File: config.mk
export PLATFORM = asap7
export DESIGN_NAME = porownanie_bist_flat
export DESIGN_NICKNAME = d
export VERILOG_FILES = /design/src/rtl/porownanie_bist_if.sv /design/src/rtl/porownanie_bist.sv /design/src/flat_wrapper.sv
export SDC_FILE = /design/constraint.sdc
export NUM_CORES = 1
export LEC_CHECK = 0
export BUFFER_PORTS_ARGS = -buffer_cell BUFx4_ASAP7_75t_R
export CORE_UTILIZATION = 30
export CORNER = BC
export CTS_CLUSTER_DIAMETER = 25
export DETAILED_ROUTE_END_ITERATION = 12
export GPL_TIMING_DRIVEN = 0
export HOLD_SLACK_MARGIN = 12.0
export SLEW_MARGIN = 20
export SYNTH_ARGS = -nofsm -noshare
export SYNTH_HDL_FRONTEND = slang
export SYNTH_SLANG_ARGS = --single-unit
File: constraint.sdc
# times in ps, capacitances in fF
create_clock -name i_clk -period 360 [get_ports i_clk]
set_input_delay 72 -clock i_clk [delete_from_list [all_inputs] [get_ports i_clk]]
set_output_delay 72 -clock i_clk [all_outputs]
set_load 3 [all_outputs]
File: src/rtl/porownanie_bist_if.sv
// Comparator bus between the BIST driver (master) and the comparator under
// test (slave): two operands out, one combinational result back.
interface porownanie_bist_if #(
  parameter int BITS = 32
);
  logic [BITS-1:0] o_arg_A;
  logic [BITS-1:0] o_arg_B;
  logic            i_result;

  modport master (output o_arg_A, output o_arg_B, input i_result);
  modport slave  (input o_arg_A, input o_arg_B, output i_result);
endinterface

File: src/rtl/porownanie_bist.sv
// porownanie_bist: on-chip BIST driver/checker for the comparator.
// An xorshift32 generator produces operand pairs, two steps per vector; each
// vector is driven for one GEN cycle and checked at the end of the following
// CHECK cycle against the contract result = (A > B), unsigned.
// Optional feature macro: PORWN_BIST_CAPTURE_EN adds first-mismatch capture
// ports o_fail_A, o_fail_B and o_fail_idx.
module porownanie_bist #(
  parameter int          BITS      = 32,
  parameter int          N_VECTORS = 16,
  parameter logic [31:0] SEED      = 32'h0000_0001,
  localparam int         CW        = $clog2(N_VECTORS + 1)
) (
  input  logic                 i_clk,
  input  logic                 i_rst_n,
  input  logic                 i_start,
  porownanie_bist_if.master    cmp,
  output logic                 o_busy,
  output logic                 o_done,
  output logic                 o_pass,
  output logic [CW-1:0]        o_err_cnt,
  output logic [CW-1:0]        o_vec_cnt
`ifdef PORWN_BIST_CAPTURE_EN
  ,
  output logic [BITS-1:0]      o_fail_A,
  output logic [BITS-1:0]      o_fail_B,
  output logic [CW-1:0]        o_fail_idx
`endif
);

  typedef enum logic [1:0] {S_IDLE, S_GEN, S_CHECK, S_DONE} state_t;

  state_t          state_q, state_d;
  logic [31:0]     gen_q, gen_d;
  logic [BITS-1:0] arg_a_q, arg_a_d;
  logic [BITS-1:0] arg_b_q, arg_b_d;
  logic            busy_q, busy_d;
  logic            done_q, done_d;
  logic            pass_q, pass_d;
  logic [CW-1:0]   err_cnt_q, err_cnt_d;
  logic [CW-1:0]   vec_cnt_q, vec_cnt_d;
`ifdef PORWN_BIST_CAPTURE_EN
  logic [BITS-1:0] fail_a_q, fail_a_d;
  logic [BITS-1:0] fail_b_q, fail_b_d;
  logic [CW-1:0]   fail_idx_q, fail_idx_d;
  logic            captured_q, captured_d;
`endif

  logic [31:0] s1, s2;
  logic        expect_gt;
  logic        mismatch;
  logic        last_vec;

  // One xorshift32 step.
  function automatic logic [31:0] xs_step(input logic [31:0] x);
    logic [31:0] y;
    y = x ^ (x << 13);
    y = y ^ (y >> 17);
    y = y ^ (y << 5);
    return y;
  endfunction

  // Increment that sticks at all-ones instead of wrapping.
  function automatic logic [CW-1:0] sat_inc(input logic [CW-1:0] v);
    return (v == '1) ? v : v + CW'(1);
  endfunction

  // Next-state logic for the run sequencer, counters and operand registers.
  always_comb begin
    s1        = xs_step(gen_q);
    s2        = xs_step(s1);
    expect_gt = (arg_a_q > arg_b_q);
    mismatch  = (cmp.i_result != expect_gt);
    last_vec  = ((int'(vec_cnt_q) + 1) == N_VECTORS);

    state_d   = state_q;
    gen_d     = gen_q;
    arg_a_d   = arg_a_q;
    arg_b_d   = arg_b_q;
    busy_d    = busy_q;
    done_d    = done_q;
    pass_d    = pass_q;
    err_cnt_d = err_cnt_q;
    vec_cnt_d = vec_cnt_q;
`ifdef PORWN_BIST_CAPTURE_EN
    fail_a_d   = fail_a_q;
    fail_b_d   = fail_b_q;
    fail_idx_d = fail_idx_q;
    captured_d = captured_q;
`endif

    case (state_q)
      S_IDLE, S_DONE: begin
        if (i_start) begin
          // Reloading the seed makes every run replay the same vectors.
          state_d   = S_GEN;
          gen_d     = SEED;
          busy_d    = 1'b1;
          done_d    = 1'b0;
          pass_d    = 1'b0;
          err_cnt_d = '0;
          vec_cnt_d = '0;
`ifdef PORWN_BIST_CAPTURE_EN
          fail_a_d   = '0;
          fail_b_d   = '0;
          fail_idx_d = '0;
          captured_d = 1'b0;
`endif
        end
      end
      S_GEN: begin
        arg_a_d = s1[BITS-1:0];
        arg_b_d = s2[BITS-1:0];
        gen_d   = s2;
        state_d = S_CHECK;
      end
      S_CHECK: begin
        if (mismatch) begin
          err_cnt_d = sat_inc(err_cnt_q);
`ifdef PORWN_BIST_CAPTURE_EN
          if (!captured_q) begin
            fail_a_d   = arg_a_q;
            fail_b_d   = arg_b_q;
            fail_idx_d = vec_cnt_q;
            captured_d = 1'b1;
          end
`endif
        end
        vec_cnt_d = vec_cnt_q + CW'(1);
        if (last_vec) begin
          // Pass uses the updated count so a last-vector miss is included.
          state_d = S_DONE;
          busy_d  = 1'b0;
          done_d  = 1'b1;
          pass_d  = (err_cnt_d == '0);
        end else begin
          state_d = S_GEN;
        end
      end
      default: state_d = S_IDLE;
    endcase
  end

  // State register; reset aborts any run and returns all outputs to 0.
  always_ff @(posedge i_clk or negedge i_rst_n) begin
    if (!i_rst_n) begin
      state_q   <= S_IDLE;
      gen_q     <= SEED;
      arg_a_q   <= '0;
      arg_b_q   <= '0;
      busy_q    <= 1'b0;
      done_q    <= 1'b0;
      pass_q    <= 1'b0;
      err_cnt_q <= '0;
      vec_cnt_q <= '0;
`ifdef PORWN_BIST_CAPTURE_EN
      fail_a_q   <= '0;
      fail_b_q   <= '0;
      fail_idx_q <= '0;
      captured_q <= 1'b0;
`endif
    end else begin
      state_q   <= state_d;
      gen_q     <= gen_d;
      arg_a_q   <= arg_a_d;
      arg_b_q   <= arg_b_d;
      busy_q    <= busy_d;
      done_q    <= done_d;
      pass_q    <= pass_d;
      err_cnt_q <= err_cnt_d;
      vec_cnt_q <= vec_cnt_d;
`ifdef PORWN_BIST_CAPTURE_EN
      fail_a_q   <= fail_a_d;
      fail_b_q   <= fail_b_d;
      fail_idx_q <= fail_idx_d;
      captured_q <= captured_d;
`endif
    end
  end

  assign cmp.o_arg_A = arg_a_q;
  assign cmp.o_arg_B = arg_b_q;
  assign o_busy      = busy_q;
  assign o_done      = done_q;
  assign o_pass      = pass_q;
  assign o_err_cnt   = err_cnt_q;
  assign o_vec_cnt   = vec_cnt_q;
`ifdef PORWN_BIST_CAPTURE_EN
  assign o_fail_A    = fail_a_q;
  assign o_fail_B    = fail_b_q;
  assign o_fail_idx  = fail_idx_q;
`endif

endmodule

File: src/flat_wrapper.sv
// flat-port wrapper written by rule: the top's interface ports become plain ports
module porownanie_bist_flat 
#(
  parameter int          BITS      = 32,
  parameter int          N_VECTORS = 16,
  parameter logic [31:0] SEED      = 32'h0000_0001,
  localparam int         CW        = $clog2(N_VECTORS + 1)
)
  (i_clk, i_rst_n, i_start, o_busy, o_done, o_pass, o_err_cnt, o_vec_cnt, cmp_o_arg_A, cmp_o_arg_B, cmp_i_result);
  porownanie_bist_if #(.BITS(BITS)) cmp_i ();
  input  logic i_clk;
  input  logic i_rst_n;
  input  logic i_start;
  output logic o_busy;
  output logic o_done;
  output logic o_pass;
  output logic [CW-1:0] o_err_cnt;
  output logic [CW-1:0] o_vec_cnt;
  output wire logic [$bits(cmp_i.o_arg_A)-1:0] cmp_o_arg_A;
  output wire logic [$bits(cmp_i.o_arg_B)-1:0] cmp_o_arg_B;
  input wire logic [$bits(cmp_i.i_result)-1:0] cmp_i_result;
  assign cmp_o_arg_A = cmp_i.o_arg_A;
  assign cmp_o_arg_B = cmp_i.o_arg_B;
  assign cmp_i.i_result = cmp_i_result;
  porownanie_bist #(.BITS(BITS), .N_VECTORS(N_VECTORS), .SEED(SEED)) u_core (.i_clk(i_clk), .i_rst_n(i_rst_n), .i_start(i_start), .cmp(cmp_i), .o_busy(o_busy), .o_done(o_done), .o_pass(o_pass), .o_err_cnt(o_err_cnt), .o_vec_cnt(o_vec_cnt));
endmodule
==> run_results.csv, run 1 <==
group,metric,value,unit
outcome,status,"finished clean",
hold_path,hold_path_class,"in2async",
detailed_routing,wl,2430,µm
die,coreArea,339,µm²
critical_path,worstPathArrival,379,ps
detailed_routing,first_iter_violations,87,
critical_path,path_class,"reg2reg",
synthesis,ys_ff_latch,111,
synthesis,synth_common_cells,"XNOR2x2, DFFASRHQNx1, INVx1",
cts,postCtsSetupRepairBufs,0,
grt,grt_pass1_vias,6212,
detailed_routing,vias_per_cell,6.73,
sta,maxSlewHeadroom,75.2,%
finish,drive_gt1_share,42.4,%
critical_path,worst_r2r_path_depth,10,
sta,grt_setup_unrepaired,"false",
grt,grt_usage,6.97,%
cts,h-tree-depth,3,
detailed_routing,ant_nets,0,
detailed_routing,drtPass1Iterations,4,
place,gp_congestion,0.597,
sta,finalSetupViolCount,0,
place,port_buffers,80,
sta,min_period,340,ps
synthesis,yosysWarnings,1,
synthesis,synth.area.top_cells,"DFFASRHQNx1, XNOR2x2, XOR2x2",
synthesis,synth_cell_type_count,36,
critical_path,critPathMostFrequentCell,"OR5x1",
cts,clock-root-buffer,"BUFx4",
die,die-width,20.5,µm
critical_path,critPathSlowestCell,"DFFASRHQNx1",
critical_path,cp.required,399,ps
critical_path,critical_path.cell_chain,"XOR2x2 > OR4x1 > OR5x1 > OR3x1 > AO21x1 > AND5x1 > AOI21x1 > XNOR2x2 > OR5x1 > AOI22x1",
cts,cts_tree,"built",
cts,insertion_delay,55,ps
finish,final_area,123,µm²
die,die_height,20.5,µm
critical_path,cp-end-kind,"register",
synthesis,synth_largest_area_cell,"DFFASRHQNx1",
place,dpl.hpwl,1920,µm
detailed_routing,wl_per_cell,2.40,µm
sta,hold_violations,0,
synthesis,syn_area,103,µm²
sta,period_share,94.4,%
finish,fillers,1651,
detailed_routing,drc_errors,0,
finish,layout.cells.non_filler,1012,
critical_path,crit_fanout,10,
synthesis,synth_top_flop_cell,"DFFASRHQNx1",
finish,antenna_cells,0,
synthesis,netlist_instances,667,
sta,fin_tns_setup,0,ps
finish,fin_nets,875,
cts,cts_buffer_depth,2,
critical_path,cp-start-kind,"register",
grt,grt_first_pass_wirelength,3640,µm
synthesis,avgSynthCellArea,0.155,µm²
sta,finClkSkew,6.18,ps
sta,worst_slack,20.1,ps
synthesis,synthDominantCellAreaShare,40.8,%
synthesis,ys_async_sr_fraction,100,%
place,place_area,120,µm²
sta,clock.fmax,2940,MHz
sta,slew_viol_final,0,
grt,grt_max_degree,112,
place,place_ws,22.5,ps
detailed_routing,vias,6812,
job,cap_violations,0,
grt,grt_overflow,0,
synthesis,ys_seq_area_share,40.8,%
place,placed_cells,993,
cts,clock_sinks,111,
cts,numCtsBuffers,9,
die,die-area,422,µm²
critical_path,slowest_delay,53,ps
sta,worstMarginPinSlew,79.4,ps
die,ios,81,
cts,clkTransAtPathRegs,25,ps
finish,syn2layout_area_growth,18.9,%
die,rows,68,
synthesis,synth.most_common_cell,"XNOR2x2",
die,start_util,30.4,%
## final timing paths
| kind | from | slack (ps) | endpoint |
|---|---|---|---|
| max in group asynchronous | i_rst_n | 249 | u_core.cmp.o_arg_A[31] |
| hold reg to reg | u_core.o_done | 39 | u_core.o_done |
| hold / removal | i_rst_n | 26 | u_core.o_err_cnt[4] |
| min in group i_clk | i_start | 38 | u_core.state_q[0] |
| setup reg to reg | u_core.cmp.o_arg_B[28] | 20 | u_core.o_err_cnt[3] |
| setup / recovery | u_core.cmp.o_arg_B[28] | 20 | u_core.o_err_cnt[3] |
## cell families after synthesis
group | after synthesis | synth area share [%]
and+or+nand+nor | 109 | 9.72
adders and majority gates | 9 | 1.14
buffers and inverters | 113 | 5.72
xor gates and xnor gates | 155 | 24.1
other | 1 | 0.0424
DFF | 111 | 40.8
AOI/OAI and AO/OA | 169 | 18.5
## area by class of cell
class,instances,area (µm²),share of cell area (%)
inverter,86,3.79,3.09
tie,111,4.86,3.96
clock inverter,7,0.875,0.713
sequential,111,42.1,34.3
tap,136,3.97,3.23
clock buffer,9,0.919,0.749
multi-input combinational,442,55.1,45.0
timing repair buffer,83,8.88,7.24
buffer,27,2.11,1.72
## layer usage
| metal | wire [µm] | GRT usage [%] | part of all wire [%] |
|---|---|---|---|
| M2 | 942 | 15.4 | 39 |
| M3 | 1260 | 14.9 | 52 |
| M4 | 181 | 2.16 | 7.5 |
| M5 | 41 | 1.19 | 1.7 |
| M6 | 0 | 0 | 0 |
| M7 | 0 | 0 | 0 |
## flip-flops by register name (all words and copies together) (netlist names)
name and flops:
u_core.cmp.o_arg_A 32, u_core.cmp.o_arg_B 32, u_core.gen_q 32, u_core.o_busy 1, u_core.o_done 1, u_core.o_err_cnt 5
u_core.o_pass 1, u_core.o_vec_cnt 5, u_core.state_q 2
## worst max-delay path: cells and delay by family, from the launching register on
kind             cells  cell delay, ps
AND/OR/NAND/NOR      5             159
AO/OA/AOI/OAI        3              48
flip-flops           1              53
XOR/XNOR             2              61
## cells in the final DEF (no fill, tap or decap), drive strengths merged, types with 2 or more instances in the layout
master / n
BUF: 119
OR2: 3
AND3: 4
AOI22: 5
AO221: 6
OR5: 2
XNOR2: 116
AO22: 11
AOI21: 4
OA211: 3
AND2: 7
NOR2: 6
OR4: 10
XOR2: 39
INV: 92
OAI21: 26
AND5: 2
NAND2: 61
OA21: 59
TIEHI: 111
OAI22: 19
OR3: 11
AO32: 4
MAJ: 9
DFFASRHQN: 111
AO21: 31
## per-stage QoR
stage          utilization (%)  hold slack (ps)
2_1_floorplan                -             37.0
3_3_place_gp              35.4             38.4
3_5_place_dp              35.4             38.7
4_1_cts                   36.0             35.8
5_1_grt                   36.2             23.2
6_report                  36.2             26.1
## repair_timing
item                                    CTS  global route
endpoints found under the setup margin    0             0
hold buffers                              0             1
gates resized for setup                   0             0
hold endpoints to repair                  0             3
Power of run 1 is not shown: default switching activity piles up to over one toggle a cycle in this logic, so the estimate is an artifact.
==> run 2: changes to the inputs <==
- PLACE_DENSITY: default -> 0.51
==> run 2 against run 1 <==
Effect of this change:
- sequential share of layout area barely moved
- flip-flop and latch count did not move
- global-route usage rose by 0.18 points
- critical path type unchanged
==> run_results.csv, run 2 (synthesis results as in run 1) <==
group,metric,value,unit
outcome,status,"finished clean",
place,port_buffers,80,
die,coreArea,339,µm²
critical_path,worst_r2r_path_depth,10,
critical_path,r2r_setup_slack,10,ps
finish,final_cell_mix,"XNOR2x2, DFFASRHQNx1, TIEHIx1",
place,place_ws,16.6,ps
sta,clock.fmax,2860,MHz
cts,clock-root-buffer,"BUFx4",
detailed_routing,ant_nets,0,
cts,numCtsBuffers,9,
detailed_routing,wl_m4,154,µm
die,rows,68,
detailed_routing,dr.max_layer_used,"M5",
detailed_routing,drtPass1Iterations,3,
critical_path,cp.required,399,ps
sta,min_period,350,ps
critical_path,worstPathArrival,389,ps
job,cap_violations,0,
detailed_routing,vias,6824,
place,dpl.hpwl,1950,µm
finish,antenna_cells,0,
critical_path,r2r-start,"u_core.cmp.o_arg_B[28]",
die,die_height,20.5,µm
die,die-area,422,µm²
grt,grt_overflow,0,
sta,worstMarginPinSlew,87.8,ps
critical_path,cp-end-kind,"register",
sta,period_share,97.2,%
finish,syn2layout_area_growth,18.8,%
cts,postCtsSetupRepairBufs,0,
sta,finClkSkew,5.48,ps
critical_path,path_class,"reg2reg",
detailed_routing,vias_per_cell,6.75,
cts,postCtsHoldBufs,0,
sta,fin_tns_setup,0,ps
grt,grt_first_pass_wirelength,3700,µm
detailed_routing,drc_errors,0,
finish,postLayoutCoreUtil,36.1,%
die,die-width,20.5,µm
critical_path,r2r_end,"u_core.o_err_cnt[3]",
sta,hold_violations,0,
sta,grt_setup_unrepaired,"false",
cts,cts_tree,"built",
detailed_routing,wl_per_cell,2.46,µm
finish,fin_nets,874,
finish,layout.cells.non_filler,1011,
grt,grt_max_degree,112,
grt,grt_usage,7.14,%
critical_path,crit_fanout,10,
detailed_routing,wl,2490,µm
cts,clkTransAtPathRegs,28,ps
grt,grt_pass1_vias,6186,
die,ios,81,
cts,cts_resized,0,
place,placed_cells,993,
cts,insertion_delay,54,ps
detailed_routing,dr_wl_m3,1280,µm
cts,clock_sinks,111,
detailed_routing,wl_m2,1010,µm
hold_path,hold_path_class,"in2async",
finish,layout_commonest_cell,"XNOR2x2",
die,start_util,30.4,%
cts,cts_buffer_depth,2,
sta,worst_slack,10.0,ps
critical_path,cp-start-kind,"register",
sta,maxSlewHeadroom,72.6,%
finish,drive_gt1_share,42.3,%
sta,slew_viol_final,0,
place,gp_congestion,0.589,
sta,finalSetupViolCount,0,
cts,h-tree-depth,3,
detailed_routing,first_iter_violations,105,
-- run 2: worst max path at each step --
stage	from	to	slack, ps	cells after the start
2_1_floorplan	u_core.cmp.o_arg_B[15]	u_core.o_err_cnt[3]	59	10
6_report	u_core.cmp.o_arg_B[28]	u_core.o_err_cnt[3]	10	10
3_3_place_gp	u_core.cmp.o_arg_B[28]	u_core.o_err_cnt[3]	16	10
3_5_place_dp	u_core.cmp.o_arg_B[28]	u_core.o_err_cnt[3]	17	10
4_1_cts	u_core.cmp.o_arg_B[28]	u_core.o_err_cnt[3]	11	10
5_1_grt	u_core.cmp.o_arg_B[15]	u_core.o_err_cnt[3]	4	10
-- run 2: worst max-delay path, cell delays in order (launching register included) --
cell and delay, ps:
DFFASRHQNx1 53, XOR2x2 23, OR4x1 31, OR5x1 39
OR3x1 32, AO21x1 24, AND5x1 23, AOI21x1 15
XNOR2x2 39, OR5x1 37, AOI22x1 11
-- run 2: routing by layer --
layer,vias to the layer above,GRT usage [%]
M3,271,14.9
M5,0,1.22
M4,54,2.01
M2,4026,16.5
M6,0,0
M7,-,0
M1,2473,-
-- run 2: layout make-up --
type                            count  area [µm²]
Buffer                             27        2.11
Tie cell                          111        4.86
Multi-Input combinational cell    442        55.1
Fill cell                        1731         217
Tap cell                          136        3.97
Timing Repair Buffer               82        8.81
Clock buffer                       10       0.991
Sequential cell                   111        42.1
Clock inverter                      6       0.802
Inverter                           86        3.79
-- run 2: per-stage QoR --
stage	hold slack [ps]	cell area, µm²
2_1_floorplan	37.0	108
3_3_place_gp	38.6	120
3_5_place_dp	38.7	120
4_1_cts	35.9	122
5_1_grt	20.9	123
6_report	22.3	123
Power of run 2 is left out for the same reason.
==> run 3: changes to the inputs <==
- ABC_AREA: default -> 1
- PLACE_DENSITY: 0.51 -> 0.59
==> run 3 against run 2 <==
Effect of this change:
- wire length grew 1.6%
- critical endpoint is now u_core.o_err_cnt[1]
- design area grew 3.9%
- clock-buffer cell count grew 1
- global-route usage shrank 0.055 points
- flip-flop and latch count is the same
- register-to-register slack gained 68 ps
- core utilization is essentially flat
- area after synthesis grew 4.2%
- via count grew 5.6%
- worst hold slack gained 3.6 ps
- first-iteration DRC count grew 79%
==> run_results.csv, run 3 <==
group,metric,value,unit
cts,clkTransAtPathRegs,26,ps
cts,clock_sinks,111,
sta,maxSlewHeadroom,72.4,%
synthesis,netlist_instances,771,
synthesis,synth_cell_type_count,33,
sta,clock.fmax,3550,MHz
synthesis,synth_top_flop_cell,"DFFASRHQNx1",
grt,grt_max_degree,112,
sta,slew_viol_final,0,
detailed_routing,wl_m2,1010,µm
sta,finalSetupViolCount,0,
cts,cts_tree,"built",
die,die-area,438,µm²
synthesis,ys_async_sr_fraction,100,%
detailed_routing,drc_errors,0,
job,cap_violations,0,
detailed_routing,drtPass1Iterations,3,
critical_path,crit_fanout,4,
critical_path,cp-start-kind,"register",
place,dpl.hpwl,2020,µm
hold_path,hold_path_class,"in2async",
synthesis,synth_largest_area_cell,"DFFASRHQNx1",
sta,finClkSkew,5.42,ps
grt,grt_first_pass_wirelength,3780,µm
synthesis,synthDominantCellAreaShare,39.1,%
finish,layout_commonest_cell,"INVx1",
place,gp_congestion,0.590,
die,start_util,30.5,%
cts,postCtsSetupRepairBufs,0,
cts,numCtsBuffers,9,
critical_path,cp.required,399,ps
cts,cts_buffer_depth,2,
detailed_routing,wl_m4,160,µm
cts,clock-root-buffer,"BUFx4",
detailed_routing,wl_per_cell,2.26,µm
synthesis,synth.most_common_cell,"INVx1",
sta,fin_tns_setup,0,ps
finish,fillers,1725,
detailed_routing,vias,7205,
detailed_routing,wl,2530,µm
place,port_buffers,80,
detailed_routing,dr_wl_m3,1300,µm
grt,grt_overflow,0,
synthesis,yosysWarnings,1,
synthesis,ys_ff_latch,111,
die,die_height,20.9,µm
detailed_routing,first_iter_violations,188,
finish,fin_nets,979,
die,ios,81,
detailed_routing,ant_nets,0,
critical_path,r2r_setup_slack,78,ps
finish,antenna_cells,0,
synthesis,syn_area,108,µm²
outcome,status,"finished clean",
synthesis,ys_seq_area_share,39.1,%
synthesis,avgSynthCellArea,0.139,µm²
critical_path,worstPathArrival,321,ps
sta,period_share,78.2,%
place,place_area,125,µm²
detailed_routing,vias_per_cell,6.44,
sta,grt_setup_unrepaired,"false",
synthesis,synth.area.top_cells,"DFFASRHQNx1, XOR2x2, AO21x1",
cts,insertion_delay,52,ps
finish,drive_gt1_share,31.8,%
critical_path,path_class,"reg2reg",
finish,final_area,127,µm²
sta,worstMarginPinSlew,88.4,ps
cts,h-tree-depth,3,
sta,hold_violations,0,
finish,final_cell_mix,"INVx1, DFFASRHQNx1, TIEHIx1",
die,die-width,20.9,µm
sta,min_period,282,ps
finish,syn2layout_area_growth,18.4,%
synthesis,synth_common_cells,"INVx1, DFFASRHQNx1, AO21x1",
die,coreArea,352,µm²
die,rows,69,
critical_path,cp-end-kind,"register",
grt,grt_pass1_vias,6539,
grt,grt_usage,7.09,%
==> run 3: cell type report <==
class                   count  area [µm²]  share of cell area, %
clock inverters             5       0.889                  0.699
multi-input cells         490        57.0                   44.8
tie cells                 111        4.86                   3.81
plain buffers              17        1.25                  0.985
clock buffers              11        1.17                  0.916
flip-flops and latches    111        42.1                   33.1
repair buffers             83        8.88                   6.98
inverters                 152        7.13                   5.60
well taps                 138        4.02                   3.16
==> run 3: cell families after synthesis <==
| kind of cell | count (synthesis) | synth area share (%) |
|---|---|---|
| AND/OR/NAND/NOR | 159 | 14.7 |
| buffers and inverters | 169 | 7.80 |
| adder cells (fa/ha/maj) | 4 | 0.488 |
| XOR/XNOR | 121 | 18.4 |
| AO/OA/AOI/OAI | 206 | 19.5 |
| flip-flops | 111 | 39.1 |
| other | 1 | 0.0407 |
==> run 3: critical path: stages (launching register included) <==
cell	delay (ps)
DFFASRHQNx1	58
XOR2x2	34
NOR2x2	11
NAND3x2	14
NOR2x2	13
NAND2x2	15
INVx3	10
NAND2x2	10
OAI21x1	18
NAND2x2	17
NAND2x2	12
NOR2x1	10
NOR2x1	12
NOR2x1	9
AO21x2	15
==> run 3: final timing paths <==
| kind | start | end | depth (start not counted) |
|---|---|---|---|
| hold / removal | i_rst_n | u_core.cmp.o_arg_B[28] | 2 |
| setup reg to reg | u_core.cmp.o_arg_B[22] | u_core.o_err_cnt[1] | 14 |
| min in group i_clk | i_start | u_core.state_q[0] | 2 |
| max in group asynchronous | i_rst_n | u_core.gen_q[0] | 4 |
| hold reg to reg | u_core.o_vec_cnt[4] | u_core.o_vec_cnt[4] | 1 |
| setup / recovery | u_core.cmp.o_arg_B[22] | u_core.o_err_cnt[1] | 14 |
==> run 3: per-layer routing <==
layer | global-route usage, % | up-vias | share of wire (%)
M1 | - | 2654 | -
M7 | 0 | - | 0
M2 | 16.5 | 4166 | 40
M6 | 0 | 0 | 0
M3 | 15.0 | 322 | 51
M5 | 1.38 | 0 | 2.3
M4 | 1.47 | 63 | 6.3
==> run 3: repair_timing <==
item | 4_1_cts | 5_1_grt
gates resized for setup | 0 | 0
hold buffers | 0 | 1
hold endpoints to repair | 0 | 1
==> run 3: metrics by stage <==
step                      cells  hold WS [ps]  util (%)  setup WS, ps
after floorplan             881          39.2         -           109
after global placement     1099          40.7      35.4          84.2
after detailed placement   1099          41.1      35.4          82.8
after CTS                  1115          36.0      36.0          78.1
after global routing       1118          23.0      36.2          64.1
final                      1118          26.0      36.2          78.5
Power of run 3 is left out for the same reason.
